===== src/rtl/vram_arbiter_if.sv =====
// Host and RAM bus bundle for vram_arbiter.
// The host read port exists only when VRAM_HOST_READ_EN is defined.
interface vram_arbiter_if #(
  parameter int ADDR_W = 15
) ();
  logic              host_req;
  logic [ADDR_W-1:0] host_addr;
  logic [15:0]       host_wdata;
  logic              host_ack;
`ifdef VRAM_HOST_READ_EN
  logic              host_we;
  logic [15:0]       host_rdata;
  logic              host_rvalid;
`endif
  logic [ADDR_W-1:0] mem_addr;
  logic              mem_we;
  logic [15:0]       mem_wdata;
  logic [15:0]       mem_rdata;

  // Arbiter side: serves the host, drives the RAM.
  modport slave (
    input  host_req, host_addr, host_wdata,
    output host_ack,
`ifdef VRAM_HOST_READ_EN
    input  host_we,
    output host_rdata, host_rvalid,
`endif
    output mem_addr, mem_we, mem_wdata,
    input  mem_rdata
  );

  // Environment side: the host writer and the RAM itself.
  modport master (
    output host_req, host_addr, host_wdata,
    input  host_ack,
`ifdef VRAM_HOST_READ_EN
    output host_we,
    input  host_rdata, host_rvalid,
`endif
    input  mem_addr, mem_we, mem_wdata,
    output mem_rdata
  );
endinterface


===== src/rtl/vram_arbiter.sv =====
// VRAM arbiter: shares one single-port synchronous RAM between the 2x2-scaled
// 320x240x4bpp display fetch path and a host writer. Display reads use fixed
// slots derived from pixel_x/pixel_y; the host takes any other cycle, never
// two in a row. Define VRAM_HOST_READ_EN to add host reads.
module vram_arbiter #(
  parameter int H_ACTIVE = 640,
  parameter int H_TOTAL  = 800,
  parameter int V_ACTIVE = 480,
  parameter int V_TOTAL  = 525,
  parameter int ADDR_W   = 15
) (
  input  logic           clk,
  input  logic           rst,
  input  logic [9:0]     pixel_x,
  input  logic [9:0]     pixel_y,
  output logic [3:0]     pix_color,
  output logic           pix_blank,
  vram_arbiter_if.slave  bus
);
  localparam int WPL      = H_ACTIVE / 8;
  localparam int FB_WORDS = (V_ACTIVE / 2) * WPL;

  localparam logic [9:0] H_ACT_C     = 10'(H_ACTIVE);
  localparam logic [9:0] V_ACT_C     = 10'(V_ACTIVE);
  localparam logic [9:0] H_LAST_C    = 10'(H_TOTAL - 1);
  localparam logic [9:0] V_LAST_C    = 10'(V_TOTAL - 1);
  localparam logic [9:0] LS_X_C      = 10'(H_TOTAL - 8);
  localparam logic [9:0] LAST_SLOT_C = 10'(8 * (WPL - 1) - 8);
  localparam logic [ADDR_W-1:0] WPL_A = ADDR_W'(WPL);
  localparam logic [ADDR_W-1:0] FB_A  = ADDR_W'(FB_WORDS);

  logic [ADDR_W-1:0] mem_addr_q, mem_addr_d;
  logic              mem_we_q, mem_we_d;
  logic [15:0]       mem_wdata_q, mem_wdata_d;
  logic              host_ack_q, host_ack_d;
  logic [3:0]        pix_color_q, pix_color_d;
  logic              pix_blank_q, pix_blank_d;
  logic [15:0]       cur_word_q, cur_word_d;
  logic [15:0]       next_word_q, next_word_d;
  logic [ADDR_W-1:0] base_q, base_d;
  logic              fetch_p1_q, fetch_p1_d;
  logic              fetch_p2_q, fetch_p2_d;

  logic              active, grp_start, disp_slot, ls_slot, next_line_active;
  logic              fetch, grant, in_range, host_is_read;
  logic [ADDR_W-1:0] next_base, fetch_addr;
  logic [15:0]       word_sel;

`ifdef VRAM_HOST_READ_EN
  logic        rd_p1_q, rd_p1_d;
  logic        rd_oob_p1_q, rd_oob_p1_d;
  logic        rvalid_q, rvalid_d;
  logic        rvalid_oob_q, rvalid_oob_d;
  logic [15:0] rhold_q, rhold_d;
  logic [15:0] host_rdata_c;
  assign host_is_read = !bus.host_we;
`else
  assign host_is_read = 1'b0;
`endif

  // Slot decode and host arbitration for the current raster position.
  always_comb begin
    active           = (pixel_x < H_ACT_C) && (pixel_y < V_ACT_C);
    grp_start        = (pixel_x[2:0] == 3'd0);
    disp_slot        = (pixel_y < V_ACT_C) && grp_start && (pixel_x <= LAST_SLOT_C);
    ls_slot          = (pixel_x == LS_X_C);
    next_line_active = (pixel_y == V_LAST_C) || ((pixel_y + 10'd1) < V_ACT_C);
    // Base of the following line: bumps after odd active lines, wraps at frame end.
    if (pixel_y == V_LAST_C)
      next_base = '0;
    else if ((pixel_y < V_ACT_C) && pixel_y[0])
      next_base = base_q + WPL_A;
    else
      next_base = base_q;
    fetch      = disp_slot || (ls_slot && next_line_active);
    fetch_addr = disp_slot ? (base_q + ADDR_W'(pixel_x[9:3]) + ADDR_W'(1)) : next_base;
    grant      = bus.host_req && !disp_slot && !ls_slot && !host_ack_q;
    in_range   = (bus.host_addr < FB_A);
    // The word covering this group arrives in cur_word only at the edge, so bypass it.
    word_sel   = (active && grp_start) ? next_word_q : cur_word_q;
  end

  // Next-state for the RAM port, word buffers and pixel outputs.
  always_comb begin
    // NOTE: every signal gets a default before any branch so no latch is inferred.
    mem_addr_d  = mem_addr_q;
    mem_we_d    = 1'b0;
    mem_wdata_d = mem_wdata_q;
    host_ack_d  = grant;
    fetch_p1_d  = fetch;
    fetch_p2_d  = fetch_p1_q;
    next_word_d = fetch_p2_q ? bus.mem_rdata : next_word_q;
    cur_word_d  = (active && grp_start) ? next_word_q : cur_word_q;
    base_d      = (pixel_x == H_LAST_C) ? next_base : base_q;
    pix_blank_d = !active;
    pix_color_d = active ? word_sel[{pixel_x[2:1], 2'b00} +: 4] : 4'd0;
    if (fetch) begin
      mem_addr_d = fetch_addr;
    end else if (grant && in_range) begin
      mem_addr_d = bus.host_addr;
      if (!host_is_read) begin
        mem_we_d    = 1'b1;
        mem_wdata_d = bus.host_wdata;
      end
    end
  end

  // State registers with synchronous reset.
  always_ff @(posedge clk) begin
    // NOTE: non-blocking assignments so every flop samples pre-edge values.
    if (rst) begin
      mem_addr_q  <= '0;
      mem_we_q    <= 1'b0;
      mem_wdata_q <= '0;
      host_ack_q  <= 1'b0;
      pix_color_q <= '0;
      pix_blank_q <= 1'b1;
      cur_word_q  <= '0;
      next_word_q <= '0;
      base_q      <= '0;
      fetch_p1_q  <= 1'b0;
      fetch_p2_q  <= 1'b0;
    end else begin
      mem_addr_q  <= mem_addr_d;
      mem_we_q    <= mem_we_d;
      mem_wdata_q <= mem_wdata_d;
      host_ack_q  <= host_ack_d;
      pix_color_q <= pix_color_d;
      pix_blank_q <= pix_blank_d;
      cur_word_q  <= cur_word_d;
      next_word_q <= next_word_d;
      base_q      <= base_d;
      fetch_p1_q  <= fetch_p1_d;
      fetch_p2_q  <= fetch_p2_d;
    end
  end

`ifdef VRAM_HOST_READ_EN
  // Host read return path: data shows up with host_rvalid and is then held.
  always_comb begin
    host_rdata_c = rvalid_q ? (rvalid_oob_q ? 16'd0 : bus.mem_rdata) : rhold_q;
    rd_p1_d      = grant && host_is_read;
    rd_oob_p1_d  = !in_range;
    rvalid_d     = rd_p1_q;
    rvalid_oob_d = rd_oob_p1_q;
    rhold_d      = host_rdata_c;
  end

  // Host read pipeline registers.
  always_ff @(posedge clk) begin
    if (rst) begin
      rd_p1_q      <= 1'b0;
      rd_oob_p1_q  <= 1'b0;
      rvalid_q     <= 1'b0;
      rvalid_oob_q <= 1'b0;
      rhold_q      <= '0;
    end else begin
      rd_p1_q      <= rd_p1_d;
      rd_oob_p1_q  <= rd_oob_p1_d;
      rvalid_q     <= rvalid_d;
      rvalid_oob_q <= rvalid_oob_d;
      rhold_q      <= rhold_d;
    end
  end

  assign bus.host_rdata  = host_rdata_c;
  assign bus.host_rvalid = rvalid_q;
`endif

  assign bus.mem_addr  = mem_addr_q;
  assign bus.mem_we    = mem_we_q;
  assign bus.mem_wdata = mem_wdata_q;
  assign bus.host_ack  = host_ack_q;
  assign pix_color     = pix_color_q;
  assign pix_blank     = pix_blank_q;
endmodule


===== src/flat_wrapper.sv =====
// flat-port wrapper written by rule: the top's interface ports become plain ports
module vram_arbiter_flat 
#(
  parameter int H_ACTIVE = 640,
  parameter int H_TOTAL  = 800,
  parameter int V_ACTIVE = 480,
  parameter int V_TOTAL  = 525,
  parameter int ADDR_W   = 15
)
  (clk, rst, pixel_x, pixel_y, pix_color, pix_blank, bus_host_req, bus_host_addr, bus_host_wdata, bus_host_ack, bus_mem_addr, bus_mem_we, bus_mem_wdata, bus_mem_rdata);
  vram_arbiter_if #(.ADDR_W(ADDR_W)) bus_i ();
  input  logic clk;
  input  logic rst;
  input  logic [9:0] pixel_x;
  input  logic [9:0] pixel_y;
  output logic [3:0] pix_color;
  output logic pix_blank;
  input wire logic [$bits(bus_i.host_req)-1:0] bus_host_req;
  input wire logic [$bits(bus_i.host_addr)-1:0] bus_host_addr;
  input wire logic [$bits(bus_i.host_wdata)-1:0] bus_host_wdata;
  output wire logic [$bits(bus_i.host_ack)-1:0] bus_host_ack;
  output wire logic [$bits(bus_i.mem_addr)-1:0] bus_mem_addr;
  output wire logic [$bits(bus_i.mem_we)-1:0] bus_mem_we;
  output wire logic [$bits(bus_i.mem_wdata)-1:0] bus_mem_wdata;
  input wire logic [$bits(bus_i.mem_rdata)-1:0] bus_mem_rdata;
  assign bus_i.host_req = bus_host_req;
  assign bus_i.host_addr = bus_host_addr;
  assign bus_i.host_wdata = bus_host_wdata;
  assign bus_host_ack = bus_i.host_ack;
  assign bus_mem_addr = bus_i.mem_addr;
  assign bus_mem_we = bus_i.mem_we;
  assign bus_mem_wdata = bus_i.mem_wdata;
  assign bus_i.mem_rdata = bus_mem_rdata;
  vram_arbiter #(.H_ACTIVE(H_ACTIVE), .H_TOTAL(H_TOTAL), .V_ACTIVE(V_ACTIVE), .V_TOTAL(V_TOTAL), .ADDR_W(ADDR_W)) u_core (.clk(clk), .rst(rst), .pixel_x(pixel_x), .pixel_y(pixel_y), .pix_color(pix_color), .pix_blank(pix_blank), .bus(bus_i));
endmodule

===== config.mk =====
export PLATFORM = asap7
export DESIGN_NAME = vram_arbiter_flat
export DESIGN_NICKNAME = d
export VERILOG_FILES = /design/src/rtl/vram_arbiter_if.sv /design/src/rtl/vram_arbiter.sv /design/src/flat_wrapper.sv
export SDC_FILE = /design/constraint.sdc
export NUM_CORES = 1
export LEC_CHECK = 0
export BUFFER_PORTS_ARGS = -buffer_cell BUFx2_ASAP7_75t_R
export CAP_MARGIN = 20
export CORE_MARGIN = 1
export CORE_UTILIZATION = 40
export CORNER = BC
export CTS_BUF_LIST = BUFx4_ASAP7_75t_R
export CTS_CLUSTER_SIZE = 25
export DETAILED_ROUTE_END_ITERATION = 10
export GPL_TIMING_DRIVEN = 1
export PLACE_DENSITY = 0.69
export SYNTH_ARGS = -nofsm -noshare
export SYNTH_HDL_FRONTEND = slang
export SYNTH_SLANG_ARGS = --single-unit

===== constraint.sdc =====
# times in ps, capacitances in fF
create_clock -name clk -period 360 [get_ports clk]
set_clock_uncertainty 15 [all_clocks]
set_input_delay 54 -clock clk [delete_from_list [all_inputs] [get_ports clk]]
set_output_delay 54 -clock clk [all_outputs]
set_load 2 [all_outputs]

==> results.txt, run 1 <==
----------------------------------------------------
[Placed design]
  Post-Place Worst Slack ... about 49 ps
  Estimated wirelength of the detail-placed design ... ~1.2 mm
  Instance area at placement ... 79.94 um^2
  Total of buffers placed on input and output ports ... roughly 110
  Routability congestion estimate ... 0.5960

[Worst setup path]
  CP Data Arrival Time ... 297 ps
  Worst EP required ... around 380 ps
  R2r startpoint ... u_core.base_q[5]$_SDFFE_PP0P_
  Critical path type ... register to register
  Depth of the most critical reg-to-reg path ... 7
  Crit end category ... register
  Type of element launching the critical path ... register
  R2R Path End ... u_core.bus.mem_addr[14]$_SDFFE_PP0P_
  Biggest fanout along the worst timing path ... 8
  Flop-to-flop setup slack ... slightly below 90 ps

[Synthesis]
  Synthesized netlist cell count ... about 560
  Cell accounting for the most synthesized area ... DFFHQNx1
  Number of unique standard cell types used by synthesis ... 39
  Yosys warning total ... 1
  Compound-gate portion of the synthesized area ... 0.2783
  Average instance area after synthesis ... around 0.13 um^2
  Synthesized net count ... 634
  Post-synthesis instance area ... just over 70 um^2
  Main combinational cell family by area after synthesis ... compound AO/OA/AOI/OAI gates
  Adder and majority gate portion of the synthesized area ... 0.002871
  Flip-flop and latch count after synthesis ... 87
  Xor/xnor share of the synthesized area ... 0.04061
  Area share of the largest cell type after synthesis ... 0.3568
  Largest cells by area after synthesis ... DFFHQNx1 36%, OA211x2 8.7%, NAND2x1 7.9%
  Async set-or-reset flop fraction in the synthesized netlist ... 0
  Most used flip-flop cell after synthesis ... DFFHQNx1
  Simple-gate share of the synthesized area ... 0.2348
  Post-synthesis sequential area ratio ... 0.3568

[Clocking]
  Cts bufs inserted ... 9
  Resized cells post-CTS ... 0
  Count of clock tree sinks ... between 80 and 90
  TritonCTS clock tree ... built
  Source-to-sink clock delay at the later pin of the worst-skew pair ... ~50 ps
  Clock-pin slew reported for the worst setup and hold paths after clock tree synthesis ... 22 ps
  Number of levels the H-tree was split into ... 3
  Number of hold-repair buffers added at the cts stage ... 0
  Clock Root Buffer ... BUFx4
  Buffer depth of the longest clock path ... 2
  Buffer count from post-CTS setup fixing ... 0

[Final layout]
  Most used cells in the layout excluding fill and tap cells ... 107 x BUFx2, 87 x DFFHQNx1, 82 x INVx1
  Area taken by multi-input logic gates ... ~40 um^2
  Number of nets in the final layout ... ~730
  Antenna cell count ... 0
  Fraction of final layout cells sized beyond drive strength 1 ... 0.4182
  Summed area of non-filler cells in the final layout ... 81.40 um^2
  Syn-to-layout area delta ... 14.50%
  Fillers ... ~940
  FF+latch area ... about 25 um^2
  Leading cell type in the layout, fill and taps excluded ... BUFx2

[Floorplan]
  Die width ... approximately 15 um
  Starting Density ... 0.4045
  Die Area ... approximately 240 um^2
  Die Ht ... around 15 um
  Core Area ... around 180 um^2
  Total I/O pin count ... 108
  Floorplan row count ... just under 50

[Hold path]
  Start point of the worst min-delay path ... bus_host_req
  Hold path depth ... 2
  Hold Path End ... u_core.bus.host_ack$_SDFF_PP0_
  Worst min-delay path category ... input port to register

[Route]
  Routed WL ... approximately 1.6 mm
  Wire length per cell ... around 2.1 um
  Count of TritonRoute iterations in the first routing pass ... 4
  Antenna Nets Post-Route ... 0
  Via Count ... 5316
  Number of DRC markers after the initial detailed-route iteration ... 75
  Count of unresolved DRC violations after routing ... 0
  Per-cell via count in the routed design ... 7.013

[Global route]
  Vias in the first global route ... about 5000
  Pin count of the biggest net entering global routing ... 36
  Total global-route track usage ... 0.08168
  First-pass GRT wire length ... approximately 2.4 mm
  Overflow left after global routing ... 0

[Power and ir drop]
  Power density normalized to cell area ... between 8000 and 9000 mW/mm^2
  Standby leakage power ... just over 50 nW
  Share of total power in combinational logic ... 0.174
  IR drop worst, VDD ... about 0.0025 V
  Clk pwr share ... 0.290
  Net load switching power ... 0.2063 mW
  Internal power component ... ~0.52 mW
  Sequential share of power ... 0.536
  Switching share of total power ... 0.2843

[Timing]
  Fin. Hold Viols ... 0
  Shortest clock period the worst path allows after layout ... around 270 ps
  Setup TNS ... 0 ps
  Max Slew Vio Count ... 0
  Fmax ... 3674 MHz
  Post-route clock period utilization ... 0.7561
  Final-report setup violation count ... 0
  Slew @ Worst Pin ... roughly 190 ps
  Setup repair after global routing missed its margin ... no
  Worst Hold Slack ... between 4 and 5 ps
  Minimum setup slack in the final design ... around 88 ps
  Normalized max-slew margin ... 0.4005

[Flow run]
  Maximum Capacitance Violations ... 0

[Status]
  Run status ... complete, no violations

----------------------------------------------------
-- worst max-delay path, cell delays in order (launching register included) --
cell	delay [ps]
DFFHQNx1	60
OA21x2	27
OR4x1	47
OR4x1	39
XNOR2x2	24
AO21x1	15
OA221x2	17
AO32x1	18
-- area by class of cell --
type                            instances  share of cell area
Tap cell                               98             0.03511
Multi-Input combinational cell        361              0.4861
Sequential cell                        87              0.3117
Timing Repair Buffer                  115              0.1051
Clock buffer                           10             0.01254
Clock inverter                          5            0.005373
Inverter                               82             0.04406
-- per-layer routing --
| metal | global-route usage | up-vias | routed length, um | share of wire |
|---|---|---|---|---|
| M7 | 0 | - | 0 | 0 |
| M6 | 0 | 0 | 0 | 0 |
| M5 | 0.02633 | 0 | 68 | 0.044 |
| M4 | 0.02601 | 70 | 143 | 0.092 |
| M3 | 0.1646 | 300 | 765 | 0.49 |
| M2 | 0.1806 | 2828 | 584 | 0.37 |
| M1 | - | 2118 | - | - |
-- synthesized netlist by cell type (5+ instances only) --
library cell and instances:
BUFx2 26, OAI21x1 9, OA211x2 53, AND3x1 13, XNOR2x2 13, OR2x2 15, OA22x2 9, AOI21x1 14
AND2x2 14, AND4x1 6, NOR2x1 19, OA21x2 28, BUFx3 6, INVx1 82, DFFHQNx1 87, OR3x1 24
OR4x1 9, NOR3x1 5, AO21x1 23, XOR2x2 5, NAND2x1 64
-- power groups by stage --
stage | Clock (mW) | Combinational, mW | Sequential (mW)
global placement | 0 | 0.125 | 0.404
floorplan | 0 | 0.0868 | 0.403
finish | 0.210 | 0.126 | 0.389
detailed placement | 0 | 0.126 | 0.404
CTS | 0.213 | 0.126 | 0.389
global route | 0.222 | 0.132 | 0.390
-- per-stage QoR --
| stage | cells | total power, mW | utilization |
|---|---|---|---|
| final | 758 | 0.7257 | 0.4632 |
| after global routing | 758 | 0.7441 | 0.4632 |
| after CTS | 758 | 0.7284 | 0.4632 |
| after detailed placement | 743 | 0.5298 | 0.4549 |
| after global placement | 743 | 0.5284 | 0.4549 |
| after floorplan | 563 | 0.4894 | - |
-- cell families after synthesis --
group / Yosys count
fa+ha+maj: 1
xor+xnor: 18
compound gates: 163
flops: 87
simple gates: 179
buf+inv: 115
-- flip-flops by register name, summed over array words and instances, names as in the netlist --
name,cells
u_core.bus.mem_wdata,16
u_core.fetch_p1_q,1
u_core.cur_word_q,16
u_core.next_word_q,16
u_core.base_q,15
u_core.pix_color,4
u_core.fetch_p2_q,1
u_core.pix_blank,1
u_core.bus.mem_addr,15
u_core.bus.mem_we,1
u_core.bus.host_ack,1
-- how the worst max path moves through the flow --
stage	startpoint	endpoint	slack (ps)	cells past startpoint
finish	u_core.base_q[5]$_SDFFE_PP0P_	u_core.bus.mem_addr[14]$_SDFFE_PP0P_	88	7
global route	u_core.base_q[5]$_SDFFE_PP0P_	u_core.bus.mem_addr[14]$_SDFFE_PP0P_	82	7
CTS	u_core.base_q[5]$_SDFFE_PP0P_	u_core.bus.mem_addr[14]$_SDFFE_PP0P_	89	7
detailed placement	pixel_y[4]	u_core.bus.mem_addr[14]$_SDFFE_PP0P_	49	8
global placement	pixel_y[4]	u_core.bus.mem_addr[10]$_SDFFE_PP0P_	53	8
floorplan	pixel_y[4]	u_core.bus.mem_addr[0]$_SDFFE_PP0P_	81	8
Note: power is estimated with default switching activity, not from simulation.
==> inputs of run 2 (changes only) <==
PLACE_DENSITY = 0.72   (was 0.69)
clock period = 240 ps   (was 360 ps; I/O delays follow)
==> run 2 against run 1 <==
Effect of this change:
- the flow now finishes with violations (setup timing)
- non-clock buffer count up 118
- register-to-register slack worse by 88 ps
- sequential power up 50%
- setup slack got worse by 88 ps
- sequential share of layout area decreased by 3.4 points
- critical path depth is 2 higher
- die area unchanged
- core utilization grew 5.6 points
- combinational power up 80%
- largest cell class unchanged
- largest power group unchanged
==> results.txt, run 2 (synthesized netlist as in run 1, its figures left out) <==
----------------------------------------------------
[Status]
  Run status ... finished, violations left
  Failing checks ... setup timing

[Clocking]
  Clock-pin slew reported for the worst setup and hold paths after clock tree synthesis ... 19 ps (-3 ps)
  TritonCTS clock tree ... built
  Count of clock tree sinks ... 87 (unchanged)
  Number of levels the H-tree was split into ... 3 (unchanged)
  Clock Root Buffer ... BUFx4
  Source-to-sink clock delay at the later pin of the worst-skew pair ... 49 ps (about the same)
  Buffer depth of the longest clock path ... 2 (unchanged)
  Cts bufs inserted ... 9 (unchanged)

[Global route]
  First-pass GRT wire length ... 2.621 mm (+8.5%)
  Busiest metal layer after global routing ... M3
  Overflow left after global routing ... 0 (unchanged)
  GRT M3 Usage ... 0.1845 (+0.01995)
  M2 GRT Util ... 0.1842 (+0.003581)
  M4 usage in global routing ... 0.02515 (-0.0008556)
  Total global-route track usage ... 0.08783 (+0.006154)
  Pin count of the biggest net entering global routing ... 36 (unchanged)
  Vias in the first global route ... 5644 (+12%)

[Worst setup path]
  Flop-to-flop setup slack ... -0.7 ps (-88 ps)
  Largest stage delay on the critical path ... 42 ps (-18 ps)
  Depth of the most critical reg-to-reg path ... 9 (+2)
  Crit end category ... register
  CP Data Arrival Time ... 261 ps (-36 ps)
  Biggest fanout along the worst timing path ... 3 (-5)
  Cells along the critical path ... NAND2x1 > FAx1 > AO221x1 > AO32x1 > NAND3x1 > BUFx3 > AOI21x1 > OR3x1 > AOI221x1
  R2R Path End ... u_core.bus.mem_addr[13]$_SDFFE_PP0P_
  Critical path type ... register to register
  Type of element launching the critical path ... register
  R2r startpoint ... u_core.base_q[0]$_SDFFE_PP0P_
  Worst EP required ... 261 ps (-124 ps)
  Slowest stage cell, crit path ... DFFHQNx1

[Route]
  Per-cell via count in the routed design ... 6.699 (-4.5%)
  Via Count ... 5868 (+10%)
  Wire length per cell ... 1.925 um (-6.5%)
  Count of TritonRoute iterations in the first routing pass ... 4 (unchanged)
  Antenna Nets Post-Route ... 0 (unchanged)
  Number of DRC markers after the initial detailed-route iteration ... 109 (+45%)
  Routed WL ... 1.686 mm (+8.0%)
  Count of unresolved DRC violations after routing ... 0 (unchanged)

[Floorplan]
  Die Area ... 235.0 um^2 (unchanged)
  Die Ht ... 15.33 um (unchanged)
  Starting Density ... 0.4045 (unchanged)
  Total I/O pin count ... 108 (unchanged)
  Core Area ... 175.7 um^2 (unchanged)
  Die width ... 15.33 um (unchanged)
  Floorplan row count ... 49 (unchanged)

[Final layout]
  Syn-to-layout area delta ... 28.43%
  Fraction of final layout cells sized beyond drive strength 1 ... 0.5090 (+0.09082)
  Summed area of non-filler cells in the final layout ... 91.30 um^2 (+12%)
  Fillers ... 860 (-8.8%)
  Number of nets in the final layout ... 845 (+16%)
  Antenna cell count ... 0 (unchanged)
  Finished Core Util ... 0.5195 (+0.05633)
  Leading cell type in the layout, fill and taps excluded ... BUFx2
  Most used cells in the layout excluding fill and tap cells ... 155 x BUFx2, 86 x DFFHQNx1, 82 x INVx1

[Hold path]
  Hold Path End ... u_core.next_word_q[12]$_SDFFE_PP0P_
  Worst min-delay path category ... input port to register
  Start point of the worst min-delay path ... bus_mem_rdata[12]
  Hold path depth ... 3 (+1)

[Timing]
  Slew @ Worst Pin ... 84.73 ps (-107.1 ps)
  Shortest clock period the worst path allows after layout ... 240.7 ps (-31.52 ps)
  Worst Hold Slack ... 2.648 ps (-1.372 ps)
  Minimum setup slack in the final design ... -0.6626 ps (-88.48 ps)
  Max Slew Vio Count ... 0 (unchanged)
  Fmax ... 4155 MHz (+13%)
  Post-route clock period utilization ... 1.003 (+0.2467)
  Fin. Hold Viols ... 0 (unchanged)
  Final-report setup violation count ... 1 (+1)
  Setup repair after global routing missed its margin ... yes
  Normalized max-slew margin ... 0.7352 (+0.3347)

[Placed design]
  Total of buffers placed on input and output ports ... 107 (unchanged)
  Routability congestion estimate ... 0.6145 (+3.1%)
  Estimated wirelength of the detail-placed design ... 1.319 mm (+7.2%)
  Instance area at placement ... 86.11 um^2 (+7.7%)

[Power and ir drop]
  IR drop worst, VDD ... 0.003373 V (+35%)
  Power density normalized to cell area ... 12240 mW/mm^2 (+37%)
  Total power of the final layout ... 1.118 mW (+54%)
  Standby leakage power ... 60.78 nW (+21%)

[Flow run]
  Maximum Capacitance Violations ... 0 (unchanged)

----------------------------------------------------
==> run 2: changes by cell type in the layout (fill, tap and decap cells not counted), sizes merged <==
cell / delta
INV: -1
BUF: +119
==> run 2: layout make-up <==
cell class	instances	area, um^2	area share
multi-input combinational	361	39.58	0.4336
clock inverter	4	0.2916	0.003194
tap	98	2.858	0.03130
clock buffer	11	1.123	0.01230
timing repair buffer	233	18.47	0.2023
inverter	82	3.587	0.03928
sequential	87	25.38	0.2780
==> run 2: what timing repair did <==
item                       4_1_cts  5_1_grt
setup endpoints to repair        4        5
pin swaps                        2        2
resized for setup                1        0
setup buffers                    1        2
hold endpoints to repair        46        9
hold buffers                    39        9
==> run 2: worst max path at each step <==
stage / startpoint / to / slack [ps] / cells after the start
floorplan: pixel_y[7] / u_core.bus.mem_addr[1]$_SDFFE_PP0P_ / -15 / 8
CTS: u_core.base_q[0]$_SDFFE_PP0P_ / u_core.bus.mem_addr[13]$_SDFFE_PP0P_ / -5 / 9
global route: u_core.base_q[0]$_SDFFE_PP0P_ / u_core.bus.mem_addr[13]$_SDFFE_PP0P_ / -9 / 9
finish: u_core.base_q[0]$_SDFFE_PP0P_ / u_core.bus.mem_addr[13]$_SDFFE_PP0P_ / -0.7 / 9
detailed placement: pixel_y[7] / u_core.bus.mem_addr[14]$_SDFFE_PP0P_ / -37 / 9
global placement: pixel_y[7] / u_core.bus.mem_addr[14]$_SDFFE_PP0P_ / -31 / 9
==> run 2: stage by stage <==
| stage | worst slack (ps) | cells | setup TNS [ps] |
|---|---|---|---|
| floorplan | -15.20 | 563 | -171.4 |
| global placement | -30.59 | 810 | -581.0 |
| detailed placement | -37.09 | 810 | -753.4 |
| CTS | -4.912 | 865 | -9.298 |
| global route | -9.413 | 876 | -22.34 |
| finish | -0.6626 | 876 | -0.6626 |
==> run 2: where the power goes <==
part / total [mW] / internal (mW) / switching, mW
logic: 0.227 / 0.122 / 0.105
clock network: 0.306 / 0.118 / 0.189
registers: 0.584 / 0.572 / 0.0121
==> run 2: worst max-delay path: cells and delay by family (launching register included) <==
kind / cells / cell delay (ps)
compound gates: 4 / 72
simple gates: 3 / 55
flops: 1 / 42
buf+inv: 1 / 18
fa+ha+maj: 1 / 23
==> run 2: layer usage <==
metal / vias up / wire length, um
M7: - / 0
M6: 0 / 0
M5: 0 / 80
M4: 77 / 152
M3: 322 / 842
M2: 3115 / 610
M1: 2354 / -
==> inputs of run 3 (changes only) <==
BUFFER_PORTS_ARGS = -buffer_cell BUFx3_ASAP7_75t_R   (was -buffer_cell BUFx2_ASAP7_75t_R)
==> run 3 against run 2 <==
Effect of this change:
- the run still ends with setup timing unresolved
- first-iteration DRC count is 62% higher
- register-to-register slack got worse by 3 ps
- fmax shrank 1.4%
- largest cell class unchanged
- worst hold slack worse by 0.78 ps
- critical path depth is the same
- clock-buffer cell count is 1 lower
- critical path type unchanged
- global-route usage is 0.13 points higher
- flip-flop and latch count is the same
- final area is 3.7% higher
- power increased by 4.0%
- largest power group unchanged
- sequential share of layout area is 1.0 points lower
- die area stayed put
==> results.txt, run 3 (synthesized netlist as in run 1, its figures left out) <==
----------------------------------------------------
[Worst setup path]
  CP Data Arrival Time ... 265 ps (+4 ps)
  Critical path type ... register to register
  Largest stage delay on the critical path ... 43 ps (about the same)
  CP Launch Point ... u_core.base_q[0]$_SDFFE_PP0P_
  Cells along the critical path ... NAND2x1 > FAx1 > AO221x1 > AO32x1 > NAND3x1 > BUFx3 > AOI21x1 > OR3x1 > AOI221x1
  Slowest stage cell, crit path ... DFFHQNx1
  Biggest fanout along the worst timing path ... 3 (unchanged)
  R2r startpoint ... u_core.base_q[0]$_SDFFE_PP0P_
  Crit path buf inv count ... 1 (unchanged)
  Type of element launching the critical path ... register
  Crit end category ... register
  Family with the most delay on the worst path ... compound AO/OA/AOI/OAI gates
  Worst EP required ... 261 ps (about the same)

[Power and ir drop]
  IR drop worst, VDD ... 0.003538 V (+4.9%)
  Clk pwr share ... 0.282 (+0.008)
  Share of total power in combinational logic ... 0.216 (+0.013)
  Switching share of total power ... 0.2850 (+0.01149)
  Standby leakage power ... 64.50 nW (+6.1%)
  Sequential share of power ... 0.502 (-0.021)
  Power density normalized to cell area ... 12280 mW/mm^2 (+0.30%)
  Net load switching power ... 0.3314 mW (+8.4%)
  Internal power component ... 0.8315 mW (+2.4%)
  Total power of the final layout ... 1.163 mW (+4.0%)

[Placed design]
  Cell Count Post-Placement ... 808 (-0.25%)
  Routability congestion estimate ... 0.6107 (-0.62%)
  Total of buffers placed on input and output ports ... 107 (unchanged)
  Post-Place Worst Slack ... -33.31 ps (+3.779 ps)
  Estimated wirelength of the detail-placed design ... 1.318 mm (about the same)
  Instance area at placement ... 87.49 um^2 (+1.6%)

[Floorplan]
  Starting Density ... 0.4045 (unchanged)
  Die Ht ... 15.33 um (unchanged)
  Total I/O pin count ... 108 (unchanged)
  Die width ... 15.33 um (unchanged)
  Die Area ... 235.0 um^2 (unchanged)
  Core Area ... 175.7 um^2 (unchanged)
  Floorplan row count ... 49 (unchanged)

[Global route]
  Vias in the first global route ... 5645 (+0.018%)
  Pin count of the biggest net entering global routing ... 63 (+75%)
  First-pass GRT wire length ... 2.672 mm (+1.9%)
  Overflow left after global routing ... 0 (unchanged)
  Total global-route track usage ... 0.08912 (+0.001288)

[Clocking]
  Source-to-sink clock delay at the later pin of the worst-skew pair ... 51 ps (about the same)
  TritonCTS clock tree ... built
  Cts bufs inserted ... 9 (unchanged)
  Buffer depth of the longest clock path ... 2 (unchanged)
  Number of levels the H-tree was split into ... 3 (unchanged)
  Clock-pin slew reported for the worst setup and hold paths after clock tree synthesis ... 20 ps (about the same)
  Count of clock tree sinks ... 87 (unchanged)
  Clock Root Buffer ... BUFx4

[Final layout]
  Most used cells in the layout excluding fill and tap cells ... 176 x BUFx3, 87 x DFFHQNx1, 82 x INVx1
  Syn-to-layout area delta ... 33.20%
  Summed area of non-filler cells in the final layout ... 94.70 um^2 (+3.7%)
  Fraction of final layout cells sized beyond drive strength 1 ... 0.5213 (+0.01225)
  Antenna cell count ... 0 (unchanged)
  Number of cells in the finished layout apart from fillers ... 898 (+2.5%)
  Fillers ... 864 (+0.47%)
  Leading cell type in the layout, fill and taps excluded ... BUFx3
  Number of nets in the final layout ... 866 (+2.5%)

[Timing]
  Shortest clock period the worst path allows after layout ... 244.0 ps (+3.305 ps)
  Max Slew Vio Count ... 0 (unchanged)
  Final-report setup violation count ... 4 (+3)
  Setup repair after global routing missed its margin ... yes
  Post-route clock period utilization ... 1.017 (+0.01377)
  Normalized max-slew margin ... 0.7304 (-0.004820)
  Slew @ Worst Pin ... 86.27 ps (+1.542 ps)
  Fin. Hold Viols ... 0 (unchanged)
  Setup TNS ... -8.654 ps (-7.991 ps)
  Minimum setup slack in the final design ... -3.967 ps (-3.305 ps)
  Fmax ... 4099 MHz (-1.4%)

[Hold path]
  Start point of the worst min-delay path ... bus_host_addr[12]
  Worst min-delay path category ... input port to register

[Route]
  Routed WL ... 1.730 mm (+2.6%)
  Count of TritonRoute iterations in the first routing pass ... 3 (-1)
  Number of DRC markers after the initial detailed-route iteration ... 177 (+62%)
  Antenna Nets Post-Route ... 0 (unchanged)
  Per-cell via count in the routed design ... 6.690 (-0.12%)
  Count of unresolved DRC violations after routing ... 0 (unchanged)
  Wire length per cell ... 1.927 um (about the same)
  Via Count ... 6008 (+2.4%)

[Status]
  Run status ... finished, violations left
  Failing checks ... setup timing

[Flow run]
  Maximum Capacitance Violations ... 0 (unchanged)

----------------------------------------------------
run 3: changes by cell type in the layout (fill, tap and decap cells not counted), sizes merged:
cell	change
BUF	+20
CKINVDC	+1
INV	+1
run 3: final cells by class:
class	count	area (um^2)	area share
Clock inverter	6	0.7582	0.008006
Inverter	82	3.587	0.03788
Timing Repair Buffer	254	21.52	0.2273
Sequential cell	87	25.37	0.2679
Tap cell	98	2.858	0.03018
Multi-Input combinational cell	361	39.58	0.4180
Clock buffer	10	1.021	0.01078
run 3: final timing paths:
| kind | to | slack [ps] | cells past startpoint |
|---|---|---|---|
| worst max-delay path | u_core.bus.mem_addr[13]$_SDFFE_PP0P_ | -4 | 9 |
| worst min-delay path | u_core.bus.mem_addr[12]$_SDFFE_PP0P_ | 2 | 4 |
| worst max register to register | u_core.bus.mem_addr[13]$_SDFFE_PP0P_ | -4 | 9 |
| worst min register to register | u_core.fetch_p2_q$_SDFF_PP0_ | 16 | 1 |
run 3: what timing repair did:
action                     4_1_cts  5_1_grt
hold buffers                    52       20
hold endpoints to repair        41       20
setup buffers                    1        1
pin swaps                        6        4
setup endpoints to repair        3        5
resized for setup                0        0
run 3: worst register-to-register path, stage by stage, from the launching register on:
cell      delay [ps]
DFFHQNx1          43
NAND2x1           17
FAx1              25
AO221x1           31
AO32x1            25
NAND3x1           16
BUFx3             18
AOI21x1            7
OR3x1             22
AOI221x1          11
run 3: through the flow:
step                  util  hold slack, ps
finish              0.5388           1.865
CTS                 0.5300       0.0006592
global route        0.5388         -0.1727
global placement    0.4978           17.81
detailed placement  0.4978           18.59
floorplan                -           17.84
run 3: layer usage:
| metal | wire length [um] | part of all wire | vias up | track usage |
|---|---|---|---|---|
| M4 | 156 | 0.090 | 82 | 0.01899 |
| M1 | - | - | 2397 | - |
| M5 | 71 | 0.041 | 0 | 0.03007 |
| M6 | 0 | 0 | 0 | 0 |
| M3 | 878 | 0.51 | 353 | 0.1891 |
| M7 | 0 | 0 | - | 0 |
| M2 | 623 | 0.36 | 3176 | 0.1932 |
run 3: power by group through the flow:
stage	sequential, mW	combinational (mW)	clock [mW]
global route	0.584	0.261	0.347
global placement	0.605	0.221	0
CTS	0.584	0.243	0.332
floorplan	0.604	0.133	0
detailed placement	0.605	0.223	0
finish	0.583	0.251	0.328
